==> config.mk <==
export PLATFORM = asap7
export DESIGN_NAME = tracer_reader
export DESIGN_NICKNAME = d
export VERILOG_FILES = /design/src/rtl/tracer_reader.sv
export SDC_FILE = /design/constraint.sdc
export NUM_CORES = 1
export LEC_CHECK = 0
export BUFFER_PORTS_ARGS = -buffer_cell BUFx2_ASAP7_75t_R
export CAP_MARGIN = 20
export CORE_MARGIN = 1.2
export CORE_UTILIZATION = 45
export CORNER = BC
export CTS_CLUSTER_DIAMETER = 30
export CTS_CLUSTER_SIZE = 12
export DETAILED_ROUTE_END_ITERATION = 8
export GPL_TIMING_DRIVEN = 0
export PLACE_DENSITY = 0.67
export RECOVER_POWER = 50
export SLEW_MARGIN = 20
export SYNTH_ARGS = -nofsm -noshare
export SYNTH_HDL_FRONTEND = slang
export SYNTH_SLANG_ARGS = --single-unit
==> constraint.sdc <==
# times in ps, capacitances in fF
create_clock -name wb_clk_i -period 350 [get_ports wb_clk_i]
set_input_delay 70 -clock wb_clk_i [delete_from_list [all_inputs] [get_ports wb_clk_i]]
set_output_delay 70 -clock wb_clk_i [all_outputs]
set_load 5 [all_outputs]
==> src/rtl/tracer_reader.sv <==
`timescale 1ns/1ps
// tracer_reader
//   Wishbone initiator that drives a trace logger. After a start pulse it
//   writes the post-trigger count, arms the trigger, waits a fixed capture
//   window and then reads every word of every trace bank. Each word read is
//   forwarded on a valid/ready stream.
//
// Ports
//   wb_clk_i, wb_rst_i       clock, asynchronous active-high reset
//   wbm_*                    Wishbone initiator (single, non-pipelined cycles)
//   start_i                  one-cycle start; trigger_i / post_cnt_i are latched with it
//   busy_o / done_o / err_o  sequence status (err_o sticky until next start)
//   out_data_o/_valid_o/_ready_i/_last_o  trace word stream
//
// Build option
//   TRACER_READER_HEADER_EN  emit 32'hDA7A_0000 | bank before the first word of each bank.
module tracer_reader #(
  parameter logic [31:0] BASE_ADDR   = 32'h0000_0000,
  parameter int unsigned NUM_WORDS   = 1024,
  parameter int unsigned NUM_BANKS   = 4,
  parameter int unsigned WAIT_CYCLES = 2048
) (
  input  logic        wb_clk_i,
  input  logic        wb_rst_i,
  output logic [31:0] wbm_adr_o,
  output logic [31:0] wbm_dat_o,
  output logic [3:0]  wbm_sel_o,
  output logic        wbm_we_o,
  output logic        wbm_cyc_o,
  output logic        wbm_stb_o,
  input  logic [31:0] wbm_dat_i,
  input  logic        wbm_ack_i,
  input  logic        wbm_err_i,
  input  logic        start_i,
  input  logic [31:0] trigger_i,
  input  logic [9:0]  post_cnt_i,
  output logic        busy_o,
  output logic        done_o,
  output logic        err_o,
  output logic [31:0] out_data_o,
  output logic        out_valid_o,
  input  logic        out_ready_i,
  output logic        out_last_o
);

  localparam int unsigned WordW = (NUM_WORDS > 1) ? $clog2(NUM_WORDS) : 1;
  localparam logic [WordW-1:0] WordLast = WordW'(NUM_WORDS - 1);
  localparam logic [1:0]       BankLast = 2'(NUM_BANKS - 1);
  localparam logic [31:0]      WaitLast = 32'(WAIT_CYCLES - 1);
`ifdef TRACER_READER_HEADER_EN
  localparam logic HdrEn = 1'b1;
`else
  localparam logic HdrEn = 1'b0;
`endif

  typedef enum logic [2:0] {
    StIdle, StWrPost, StWrArm, StWait, StRd, StOut, StFin
  } state_e;

  state_e           state_q, state_d;
  logic [31:0]      adr_q, adr_d, dat_q, dat_d;
  logic             we_q, we_d, cyc_q, cyc_d, err_q, err_d;
  logic [31:0]      trig_q, trig_d, wait_q, wait_d;
  logic [9:0]       post_q, post_d;
  logic [WordW-1:0] word_q, word_d;
  logic [1:0]       bank_q, bank_d;
  logic             hdr_q, hdr_d;  // next stream item is the bank header
  logic [31:0]      out_data_q, out_data_d;
  logic             out_valid_q, out_valid_d, out_last_q, out_last_d;

  logic        bus_active, bus_ack, bus_err, is_final;
  logic [31:0] rd_adr, tgt_adr, tgt_dat;
  logic        tgt_we;

  // Ack/err only count while our own cycle is open.
  assign bus_ack    = cyc_q & wbm_ack_i;
  assign bus_err    = cyc_q & wbm_err_i;
  assign is_final   = (bank_q == BankLast) && (word_q == WordLast);
  assign bus_active = (state_q == StWrPost) || (state_q == StWrArm) ||
                      ((state_q == StRd) && !hdr_q);
  assign rd_adr     = BASE_ADDR + {18'b0, bank_q, 12'b0} +
                      {{(30 - WordW){1'b0}}, word_q, 2'b00};

  always_ff @(posedge wb_clk_i or posedge wb_rst_i) begin
    if (wb_rst_i) begin
      state_q     <= StIdle;
      adr_q       <= '0;
      dat_q       <= '0;
      we_q        <= 1'b0;
      cyc_q       <= 1'b0;
      err_q       <= 1'b0;
      trig_q      <= '0;
      wait_q      <= '0;
      post_q      <= '0;
      word_q      <= '0;
      bank_q      <= '0;
      hdr_q       <= 1'b0;
      out_data_q  <= '0;
      out_valid_q <= 1'b0;
      out_last_q  <= 1'b0;
    end else begin
      state_q     <= state_d;
      adr_q       <= adr_d;
      dat_q       <= dat_d;
      we_q        <= we_d;
      cyc_q       <= cyc_d;
      err_q       <= err_d;
      trig_q      <= trig_d;
      wait_q      <= wait_d;
      post_q      <= post_d;
      word_q      <= word_d;
      bank_q      <= bank_d;
      hdr_q       <= hdr_d;
      out_data_q  <= out_data_d;
      out_valid_q <= out_valid_d;
      out_last_q  <= out_last_d;
    end
  end

  always_comb begin
    state_d = state_q;
    unique case (state_q)
      StIdle:   if (start_i) state_d = StWrPost;
      StWrPost: if (bus_err) state_d = StFin; else if (bus_ack) state_d = StWrArm;
      StWrArm:  if (bus_err) state_d = StFin; else if (bus_ack) state_d = StWait;
      StWait:   if (wait_q == WaitLast) state_d = StRd;
      StRd: begin
        if (hdr_q)        state_d = StOut;
        else if (bus_err) state_d = StFin;
        else if (bus_ack) state_d = StOut;
      end
      StOut:    if (out_ready_i) state_d = (is_final && !hdr_q) ? StFin : StRd;
      StFin:    state_d = StIdle;
      default:  state_d = StIdle;
    endcase
  end

  always_comb begin
    adr_d       = adr_q;
    dat_d       = dat_q;
    we_d        = we_q;
    cyc_d       = cyc_q;
    err_d       = err_q;
    trig_d      = trig_q;
    wait_d      = wait_q;
    post_d      = post_q;
    word_d      = word_q;
    bank_d      = bank_q;
    hdr_d       = hdr_q;
    out_data_d  = out_data_q;
    out_valid_d = out_valid_q;
    out_last_d  = out_last_q;
    tgt_adr     = rd_adr;
    tgt_dat     = '0;
    tgt_we      = 1'b0;

    if (state_q == StWrPost) begin
      tgt_adr = BASE_ADDR + 32'h10;
      tgt_dat = {22'b0, post_q};
      tgt_we  = 1'b1;
    end else if (state_q == StWrArm) begin
      tgt_adr = BASE_ADDR;
      tgt_dat = trig_q;
      tgt_we  = 1'b1;
    end

    // A cycle opens on the first clock in a bus state; since every bus state is
    // entered with cyc low, the bus always idles one clock between transactions.
    if (bus_active) begin
      if (!cyc_q) begin
        cyc_d = 1'b1;
        adr_d = tgt_adr;
        dat_d = tgt_dat;
        we_d  = tgt_we;
      end else if (wbm_err_i || wbm_ack_i) begin
        cyc_d = 1'b0;
        adr_d = '0;
        dat_d = '0;
        we_d  = 1'b0;
        if (wbm_err_i) begin
          err_d = 1'b1;
        end else if (state_q == StRd) begin
          out_data_d  = wbm_dat_i;
          out_valid_d = 1'b1;
          out_last_d  = is_final;
        end
      end
    end

    unique case (state_q)
      StIdle: begin
        if (start_i) begin
          trig_d = trigger_i;
          post_d = post_cnt_i;
          err_d  = 1'b0;
        end
      end
      StWrArm: wait_d = '0;
      StWait: begin
        wait_d = wait_q + 32'd1;
        if (wait_q == WaitLast) begin
          word_d = '0;
          bank_d = '0;
          hdr_d  = HdrEn;
        end
      end
      StRd: begin
        if (hdr_q) begin
          out_data_d  = 32'hDA7A_0000 | {30'b0, bank_q};
          out_valid_d = 1'b1;
          out_last_d  = 1'b0;
        end
      end
      StOut: begin
        if (out_ready_i) begin
          out_valid_d = 1'b0;
          out_last_d  = 1'b0;
          if (hdr_q) begin
            hdr_d = 1'b0;
          end else if (word_q == WordLast) begin
            word_d = '0;
            bank_d = bank_q + 2'd1;
            hdr_d  = HdrEn;
          end else begin
            word_d = word_q + 1'b1;
          end
        end
      end
      default: ;
    endcase
  end

  always_comb begin
    busy_o      = (state_q != StIdle) && (state_q != StFin);
    done_o      = (state_q == StFin);
    err_o       = err_q;
    wbm_adr_o   = adr_q;
    wbm_dat_o   = dat_q;
    wbm_we_o    = we_q;
    wbm_cyc_o   = cyc_q;
    wbm_stb_o   = cyc_q;
    wbm_sel_o   = 4'hf;
    out_data_o  = out_data_q;
    out_valid_o = out_valid_q;
    out_last_o  = out_last_q;
  end

endmodule

==> run metrics, run 1 <==
register area=64.4 um2; Layout Area Growth over Synthesis=24.5%; Setup CP Type=register to primary output; Slew HR=8.65%; GR Overflow Total=0; final hold vios=0; CTS HTree Levels=4; Core ar.=259 um2; Min Hold Slack=18.8 ps; chip height=18.7 um; hold buffer count at CTS=0; die area=351 um2; Net count, final=1230; synth unique cells=40; Clock Tree Root=BUFx4; Initial DRC Count=243; Vias=8405; Post-Syn Area per Cell=0.155 um2; Crit path arrival time=228 ps; GRT Resource Usage Total=8.75%; total negative setup slack=0 ps; DPL Wire Length=1.89 mm; Clock Pin Slew Worst Setup and Hold Paths=17 ps; CP startpoint kind=register; number of placed instances, taps included=1249; cts repair resizes=0; Num CTS Buffers=17; Synth warnings=1; Worst-Skew Late Latency=64 ps; first-pass GRT wire length=3.94 mm; setup bufs post-CTS=0; Std-Cell Rows=59; first drt pass iteration count=3; fin crit period=298 ps; area of the multi-input gates=45.8 um2; Top FF cell, synth=DFFASRHQNx1; Max Cap Violations=0; Die Wd=18.7 um; power per cell area=8960 nW/um2; Critical Path RT=280 ps; Slew @ Worst Pin=292 ps; Crit. End Element=primary output; synthesis-stage register bit count=170; skew final=5.19 ps; clock sink count=170; Final Cell Area=149 um2; io pins=188; Worst Hold Class=primary input to register; maximum vdd drop=4.98 mV; RSZ-0062 raised after global routing=false; largest net degree at the start of global routing=76; ant diodes=0; number of global-route vias before repair=7635; Max Clk Rate=3350 MHz; Detail Route Antenna Nets=0; DR vias/cell=6.57; fraction of the yosys area taken by sequential cells=53.7%; share of synthesized flip-flops with an asynchronous set or reset=100%; leak pwr=83.1 nW; Max FO, Critical Path=10; Initial Util=46.3%; clock buffer depth=2; Fill cells=1432; count of mapped cells out of synthesis=774; period utilization=85.3%; mapped cell area=120 um2; Final setup viols=0; TritonCTS clock tree=done; status=finished clean; Final Power=1.34 mW; # DRC=0; Placer Congestion=0.544; # port buffers=163; Max Slew Vio Count=0; WL final=2.55 mm; share of layout cells above drive strength 1=35.9%; Non-Filler Instances=1280; DP Area=144 um2; WL per Instance=1.99 um
## cell type report
type / instances / share of cell area [%]
Buffer: 69 / 3.46
Clock buffer: 18 / 2.37
Multi-Input combinational cell: 433 / 30.7
Sequential cell: 170 / 43.2
Timing Repair Buffer: 165 / 8.06
Tie cell: 194 / 5.69
Clock inverter: 13 / 1.32
Inverter: 100 / 2.94
Tap cell: 118 / 2.31
## cells in the final DEF, fill, tap and decap left out, drive strengths merged
master,instances
TIEHI,174
OA21,84
OA222,1
AOI21,7
AND3,27
AO32,11
XOR2,8
AND5,1
OR3,33
OR4,14
AND2,13
OAI21,31
OA211,21
AOI22,1
OAI22,32
CKINVDC,3
OR2,10
NAND2,94
AO211,7
NAND3,1
TIELO,20
DFFASRHQN,170
NOR2,8
AO22,1
MAJ,1
AO21,11
AO221,1
XNOR2,2
AND4,8
AOI211,1
OR5,4
BUF,252
INV,110
## sequential cells by signal (all words and copies together), names as in the netlist
signal and cells:
wait_q 32, trig_q 32, out_data_o 32, wbm_we_o 1, bank_q 2, err_o 1, wbm_adr_o 12, out_valid_o 1
word_q 10, state_q 3, post_q 10, wbm_cyc_o 1, wbm_dat_o 32, out_last_o 1
## logic make-up after synthesis
logic type / count (synthesis) / synth area share [%]
AND/OR/NAND/NOR: 213 / 16.1
AO/OA/AOI/OAI: 209 / 20.7
flip-flops: 170 / 53.7
buffers and inverters: 169 / 7.99
XOR/XNOR: 10 / 1.34
other: 2 / 0.0730
adder cells (fa/ha/maj): 1 / 0.109
## report_power, final
group | total [mW] | switching [mW] | internal (mW)
clock network | 0.621 | 0.310 | 0.311
logic | 0.129 | 0.0779 | 0.0507
registers | 0.587 | 0.0150 | 0.572
## worst max-delay path, stage by stage (launching register included)
cell and delay, ps:
DFFASRHQNx1 51, BUFx2 30, NAND2x1 32, INVx1 10, OR3x1 22, BUFx2 20
## final timing paths
| kind | start | endpoint | slack, ps | cells after the start |
|---|---|---|---|---|
| max | state_q[2] | busy_o | 52 | 5 |
| min | trigger_i[20] | trig_q[20] | 19 | 2 |
| max reg2reg | wait_q[4] | word_q[9] | 96 | 6 |
| min reg2reg | trig_q[29] | wbm_dat_o[29] | 37 | 1 |
| max in group asynchronous | wb_rst_i | wbm_dat_o[1] | 145 | 3 |
| min in group asynchronous | wb_rst_i | out_data_o[24] | 40 | 2 |
## metal layers
layer  wire length, um  track usage [%]  share of wire [%]  vias up
M7                   0                0                  0        -
M6                   0                0                  0        0
M5                 121             3.03                4.8        2
M4                 251             2.61                9.9      120
M3                1230             16.9                 48      495
M2                 945             20.7                 37     4649
M1                   -                -                  -     3139
## cells in the mapped netlist, types with 2 or more instances
cell type,number,area [um2]
DFFASRHQNx1,170,64.4
INVx1,99,4.33
NAND2x1,94,8.22
OA21x2,84,8.57
BUFx2,64,4.67
OAI22x1,32,4.67
OAI21x1,31,3.62
OR3x1,31,2.71
AND3x1,25,2.19
OA211x2,21,2.45
AND2x2,13,1.14
OR4x1,12,1.22
AO21x1,11,0.962
AO32x1,11,1.28
OR2x2,9,0.787
AND4x1,8,0.816
NOR2x1,8,0.700
XOR2x2,8,1.28
AO211x2,7,1.63
AOI21x1,7,0.816
OR5x1,4,0.467
BUFx3,3,0.262
AND3x2,2,0.204
OR3x2,2,0.204
OR4x2,2,0.233
XNOR2x2,2,0.321
## per-stage QoR
stage,setup WS (ps),util [%]
global placement,53.9,55.5
detailed placement,112,55.7
floorplan,125,-
finish,51.5,57.6
CTS,50.0,57.9
global route,42.7,57.6
No activity file was read; power rests on OpenSTA's default activity.
==> run 2: changes to the inputs <==
clock period = 247 ps   (was 350 ps; I/O delays follow)
==> run 2 against run 1 <==
Effect of this change: wire length grew 2.3%; utilization grew 2.5 points; register-to-register slack lost 89 ps; non-clock buffer count grew 80; first-iteration DRC count grew 3.3%; clock skew grew 0.38 ps; flip-flop and latch count is the same; sequential share of layout area shrank 1.8 points; global-route usage grew 0.18 points; die area is the same; clock power grew 42%; largest power group unchanged.
==> run metrics, run 2 (synthesis gave the netlist of run 1 again) <==
Worst Hold Class=primary input to register; Detail Route Antenna Nets=0; WL final=2.60 mm; hold_sp=trigger_i[9]; Crit path largest cell delay=46 ps; share of layout cells above drive strength 1=40.3%; Worst R2R Path Depth=6; Num CTS Buffers=17; Crit path arrival time=193 ps; grt M4 use=2.61%; Final Power=1.92 mW; largest net degree at the start of global routing=76; Final setup viols=0; most frequent cells in the layout=BUFx2 (300), TIEHIx1 (174), DFFASRHQNx1 (170), INVx1 (98), NAND2x1 (93); first drt pass iteration count=4; number of global-route vias before repair=8013; Max Clk Rate=4120 MHz; Initial DRC Count=251; TritonCTS clock tree=done; Clock Pin Slew Worst Setup and Hold Paths=13 ps; FF-to-FF setup slack=7 ps; leak pwr=88.2 nW; family with the most delay on the worst path=flip-flops; clock sink count=170; first-pass GRT wire length=4.05 mm; slowest CP cell=DFFASRHQNx1; ant diodes=0; power per cell area=12300 nW/um2; CTS HTree Levels=4; die area=351 um2; WL per Instance=1.91 um; Placer Congestion=0.544; Core ar.=259 um2; clock buffer depth=2; WP buf/inv=3; Slew HR=11.4%; maximum vdd drop=7.06 mV; DR vias/cell=6.43; GRT Resource Usage Total=8.93%; most used cell, CP=BUFx3; Final Cell Area=156 um2; critical path, cell by cell=BUFx3, INVx4, AND2x4, OR3x1, BUFx3; area of the multi-input gates=45.9 um2; status=finished clean; Die Wd=18.7 um; Worst Hold End=trig_q[9]; Hold Crit Depth=2; Layout Area Growth over Synthesis=29.9%; Setup CP Type=register to primary output; # port buffers=163; Slew @ Worst Pin=284 ps; register area=64.4 um2; Fill cells=1410; Final Core Density=60.1%; Crit. End Element=primary output; fin crit period=242 ps; RSZ-0062 raised after global routing=true; global-route M3 utilization=17.9%; skew final=5.57 ps; GRT busiest layer=M2; Net count, final=1310; Vias=8747; Max FO, Critical Path=10; chip height=18.7 um; Std-Cell Rows=59; Clock Tree Root=BUFx4; Critical Path RT=198 ps; CP startpoint kind=register; worst reg2reg path endpoint=wait_q[31]; # DRC=0; GR Util M2=20.8%; DPL Wire Length=1.89 mm; period utilization=98.2%; reg-to-reg startpoint=wait_q[5]; Worst-Skew Late Latency=64 ps; Max Slew Vio Count=0; leading cell type in the layout, fill and taps excluded=BUFx2; DP Area=144 um2; Initial Util=46.3%; GR Overflow Total=0; Max Cap Violations=0; final hold vios=0; io pins=188
## run 2: routing by layer
layer | vias to the layer above | routed length (um)
M7 | - | 0
M6 | 0 | 0
M5 | 2 | 103
M4 | 122 | 253
M3 | 505 | 1300
M2 | 4819 | 948
M1 | 3299 | -
## run 2: through the flow
| stage | setup slack (ps) | setup TNS [ps] | cells | hold WS (ps) |
|---|---|---|---|---|
| after floorplan | 23.3 | 0 | 966 | 36.9 |
| after global placement | -28.5 | -2866 | 1247 | 37.9 |
| after detailed placement | 8.98 | 0 | 1249 | 38.3 |
| after CTS | 0.367 | 0 | 1348 | 0.0286 |
| after global routing | -2.20 | -2.20 | 1360 | 0.252 |
| final | 4.56 | 0 | 1360 | 2.47 |
## run 2: cell type report
cell class,count,area share [%]
Buffer,69,3.51
Clock buffer,18,2.28
Clock inverter,13,1.26
Inverter,100,2.86
Multi-Input combinational cell,433,29.5
Sequential cell,170,41.4
Tap cell,118,2.21
Tie cell,194,5.45
Timing Repair Buffer,245,11.6
## run 2: power breakdown
part	leakage [nW]	internal, mW	switching [mW]
Clock	4.41	0.441	0.438
Combinational	63.6	0.0913	0.118
Sequential	20.1	0.810	0.0214
Total	88.2	1.34	0.577
## run 2: worst max path at each step
stage | from | endpoint | slack, ps | cells after the start
2_1_floorplan | wait_q[4] | wait_q[24] | 23 | 6
3_3_place_gp | wb_rst_i | wait_q[17] | -29 | 2
3_5_place_dp | wait_q[4] | word_q[4] | 9 | 6
4_1_cts | state_q[1] | busy_o | 0.4 | 5
5_1_grt | state_q[1] | busy_o | -2 | 5
6_report | state_q[2] | busy_o | 5 | 5
## run 2: what timing repair did
item	in CTS	in global routing
pin swaps	1	0
setup buffers	3	3
gates resized for setup	12	2
hold endpoints to repair	85	9
hold buffers	65	9
setup endpoints to repair	1	9
==> run 3: changes to the inputs <==
RECOVER_POWER = not set   (was 50)
==> run 3 against run 2 <==
Effect of this change: via count about the same; first-iteration DRC count rose by 5.6%; non-clock buffer count stayed put; clock power about the same; critical path type unchanged.
==> run metrics, run 3 (synthesis gave the netlist of run 1 again) <==
Min Hold Slack=2.55 ps; leak pwr=88.8 nW; M3 wire len=1.30 mm; most used cell, CP=BUFx3; power per cell area=12300 nW/um2; largest net degree at the start of global routing=76; status=finished clean; Clk pwr share=45.8%; Vias=8746; slowest CP cell=DFFASRHQNx1; ant diodes=0; Detail Route Antenna Nets=0; die area=351 um2; chip height=18.7 um; Std-Cell Rows=59; clock buffer depth=2; Net count, final=1310; final hold vios=0; CTS HTree Levels=4; most frequent cells in the layout=BUFx2 (297), TIEHIx1 (174), DFFASRHQNx1 (170), INVx1 (97), NAND2x1 (93); RSZ-0062 raised after global routing=true; # DRC=0; critical path, cell by cell=BUFx3, INVx4, AND2x4, OR3x1, BUFx3; io pins=188; Initial DRC Count=265; WL per Instance=1.92 um; Die Wd=18.7 um; Final Cell Area=156 um2; Worst-Skew Late Latency=64 ps; Max Slew Vio Count=0; Critical Path RT=198 ps; GRT Resource Usage Total=8.93%; clock sink count=170; Crit path largest cell delay=46 ps; Setup CP Type=register to primary output; Num CTS Buffers=17; GR Overflow Total=0; Internal=1.34 mW; Core ar.=259 um2; Clock Pin Slew Worst Setup and Hold Paths=13 ps; Final Core Density=60.4%; period utilization=98.1%; first drt pass iteration count=4; TritonCTS clock tree=done; net switching power figure=578 uW; DPL Wire Length=1.89 mm; Slew @ Worst Pin=163 ps; Final setup viols=0; part of the power in combinational logic=11.1%; Initial Util=46.3%; Clock Tree Root=BUFx4; Max FO, Critical Path=10; wl on M2=959 um; share of layout cells above drive strength 1=40.4%; Crit. End Element=primary output; Net Sw Frac=30.1%; Final WS setup=4.78 ps; Worst Hold Class=primary input to register; Max Cap Violations=0; wire length on M4=247 um; Fill cells=1406; Placer Congestion=0.544; CP startpoint kind=register; fin crit period=242 ps; Max Clk Rate=4130 MHz; leading cell type in the layout, fill and taps excluded=BUFx2; Place WS=8.98 ps; Slew HR=49.2%; # port buffers=163; number of global-route vias before repair=8013; Layout Area Growth over Synthesis=30.3%; DR vias/cell=6.43; WL final=2.61 mm; Crit path arrival time=193 ps; maximum vdd drop=7.06 mV; DP Area=144 um2; first-pass GRT wire length=4.05 mm; Seq pwr share=43.1%; skew final=5.40 ps
run 3: timing repair:
item | 4_1_cts | 5_1_grt
pin swaps | 1 | 0
endpoints found under the hold margin | 85 | 9
gates resized for setup | 12 | 2
endpoints found under the setup margin | 1 | 9
hold buffers | 65 | 9
setup buffers | 3 | 3
run 3: final timing paths:
| kind | startpoint | end | slack (ps) | cells after the start |
|---|---|---|---|---|
| max | state_q[2] | busy_o | 5 | 5 |
| min in group asynchronous | wb_rst_i | out_data_o[20] | 3 | 3 |
| min reg2reg | trig_q[29] | wbm_dat_o[29] | 37 | 1 |
| min | trigger_i[9] | trig_q[9] | 3 | 2 |
| max reg2reg | state_q[1] | wbm_adr_o[7] | 7 | 8 |
| max in group asynchronous | wb_rst_i | state_q[2] | 153 | 4 |
run 3: critical path: cells and delay by family, from the launching register on:
| family | cells | cell delay (ps) |
|---|---|---|
| flip-flops | 1 | 46 |
| AND/OR/NAND/NOR | 2 | 38 |
| buffers and inverters | 3 | 45 |
run 3: routing by layer:
layer / vias up / global-route usage, %
M1: 3299 / -
M2: 4843 / 20.8
M3: 478 / 17.9
M4: 124 / 2.61
M5: 2 / 2.60
M6: 0 / 0
M7: - / 0
run 3: area by class of cell:
class                      count  area [um2]  area share (%)
sequential                   170        64.4            41.2
multi-input combinational    433        45.9            29.4
timing repair buffer         245        18.5            11.8
tie                          194        8.49            5.43
buffer                        69        5.47            3.50
inverter                     100        4.51            2.88
clock buffer                  18        3.54            2.27
tap                          118        3.44            2.20
clock inverter                13        1.97            1.26
run 3: stage by stage:
| step | setup TNS (ps) | total power [mW] | std cells |
|---|---|---|---|
| after floorplan | 0 | 0.982 | 966 |
| after global placement | -2866 | 1.04 | 1247 |
| after detailed placement | 0 | 1.03 | 1249 |
| after CTS | 0 | 1.93 | 1348 |
| after global routing | -2.20 | 1.97 | 1360 |
| final | 0 | 1.92 | 1360 |
run 3: power groups by stage:
stage | logic (mW) | clock network, mW | registers (mW)
final | 0.213 | 0.880 | 0.829
after global routing | 0.225 | 0.918 | 0.830
after CTS | 0.209 | 0.890 | 0.829
after detailed placement | 0.186 | 0 | 0.848
after global placement | 0.180 | 0 | 0.856
after floorplan | 0.130 | 0 | 0.852
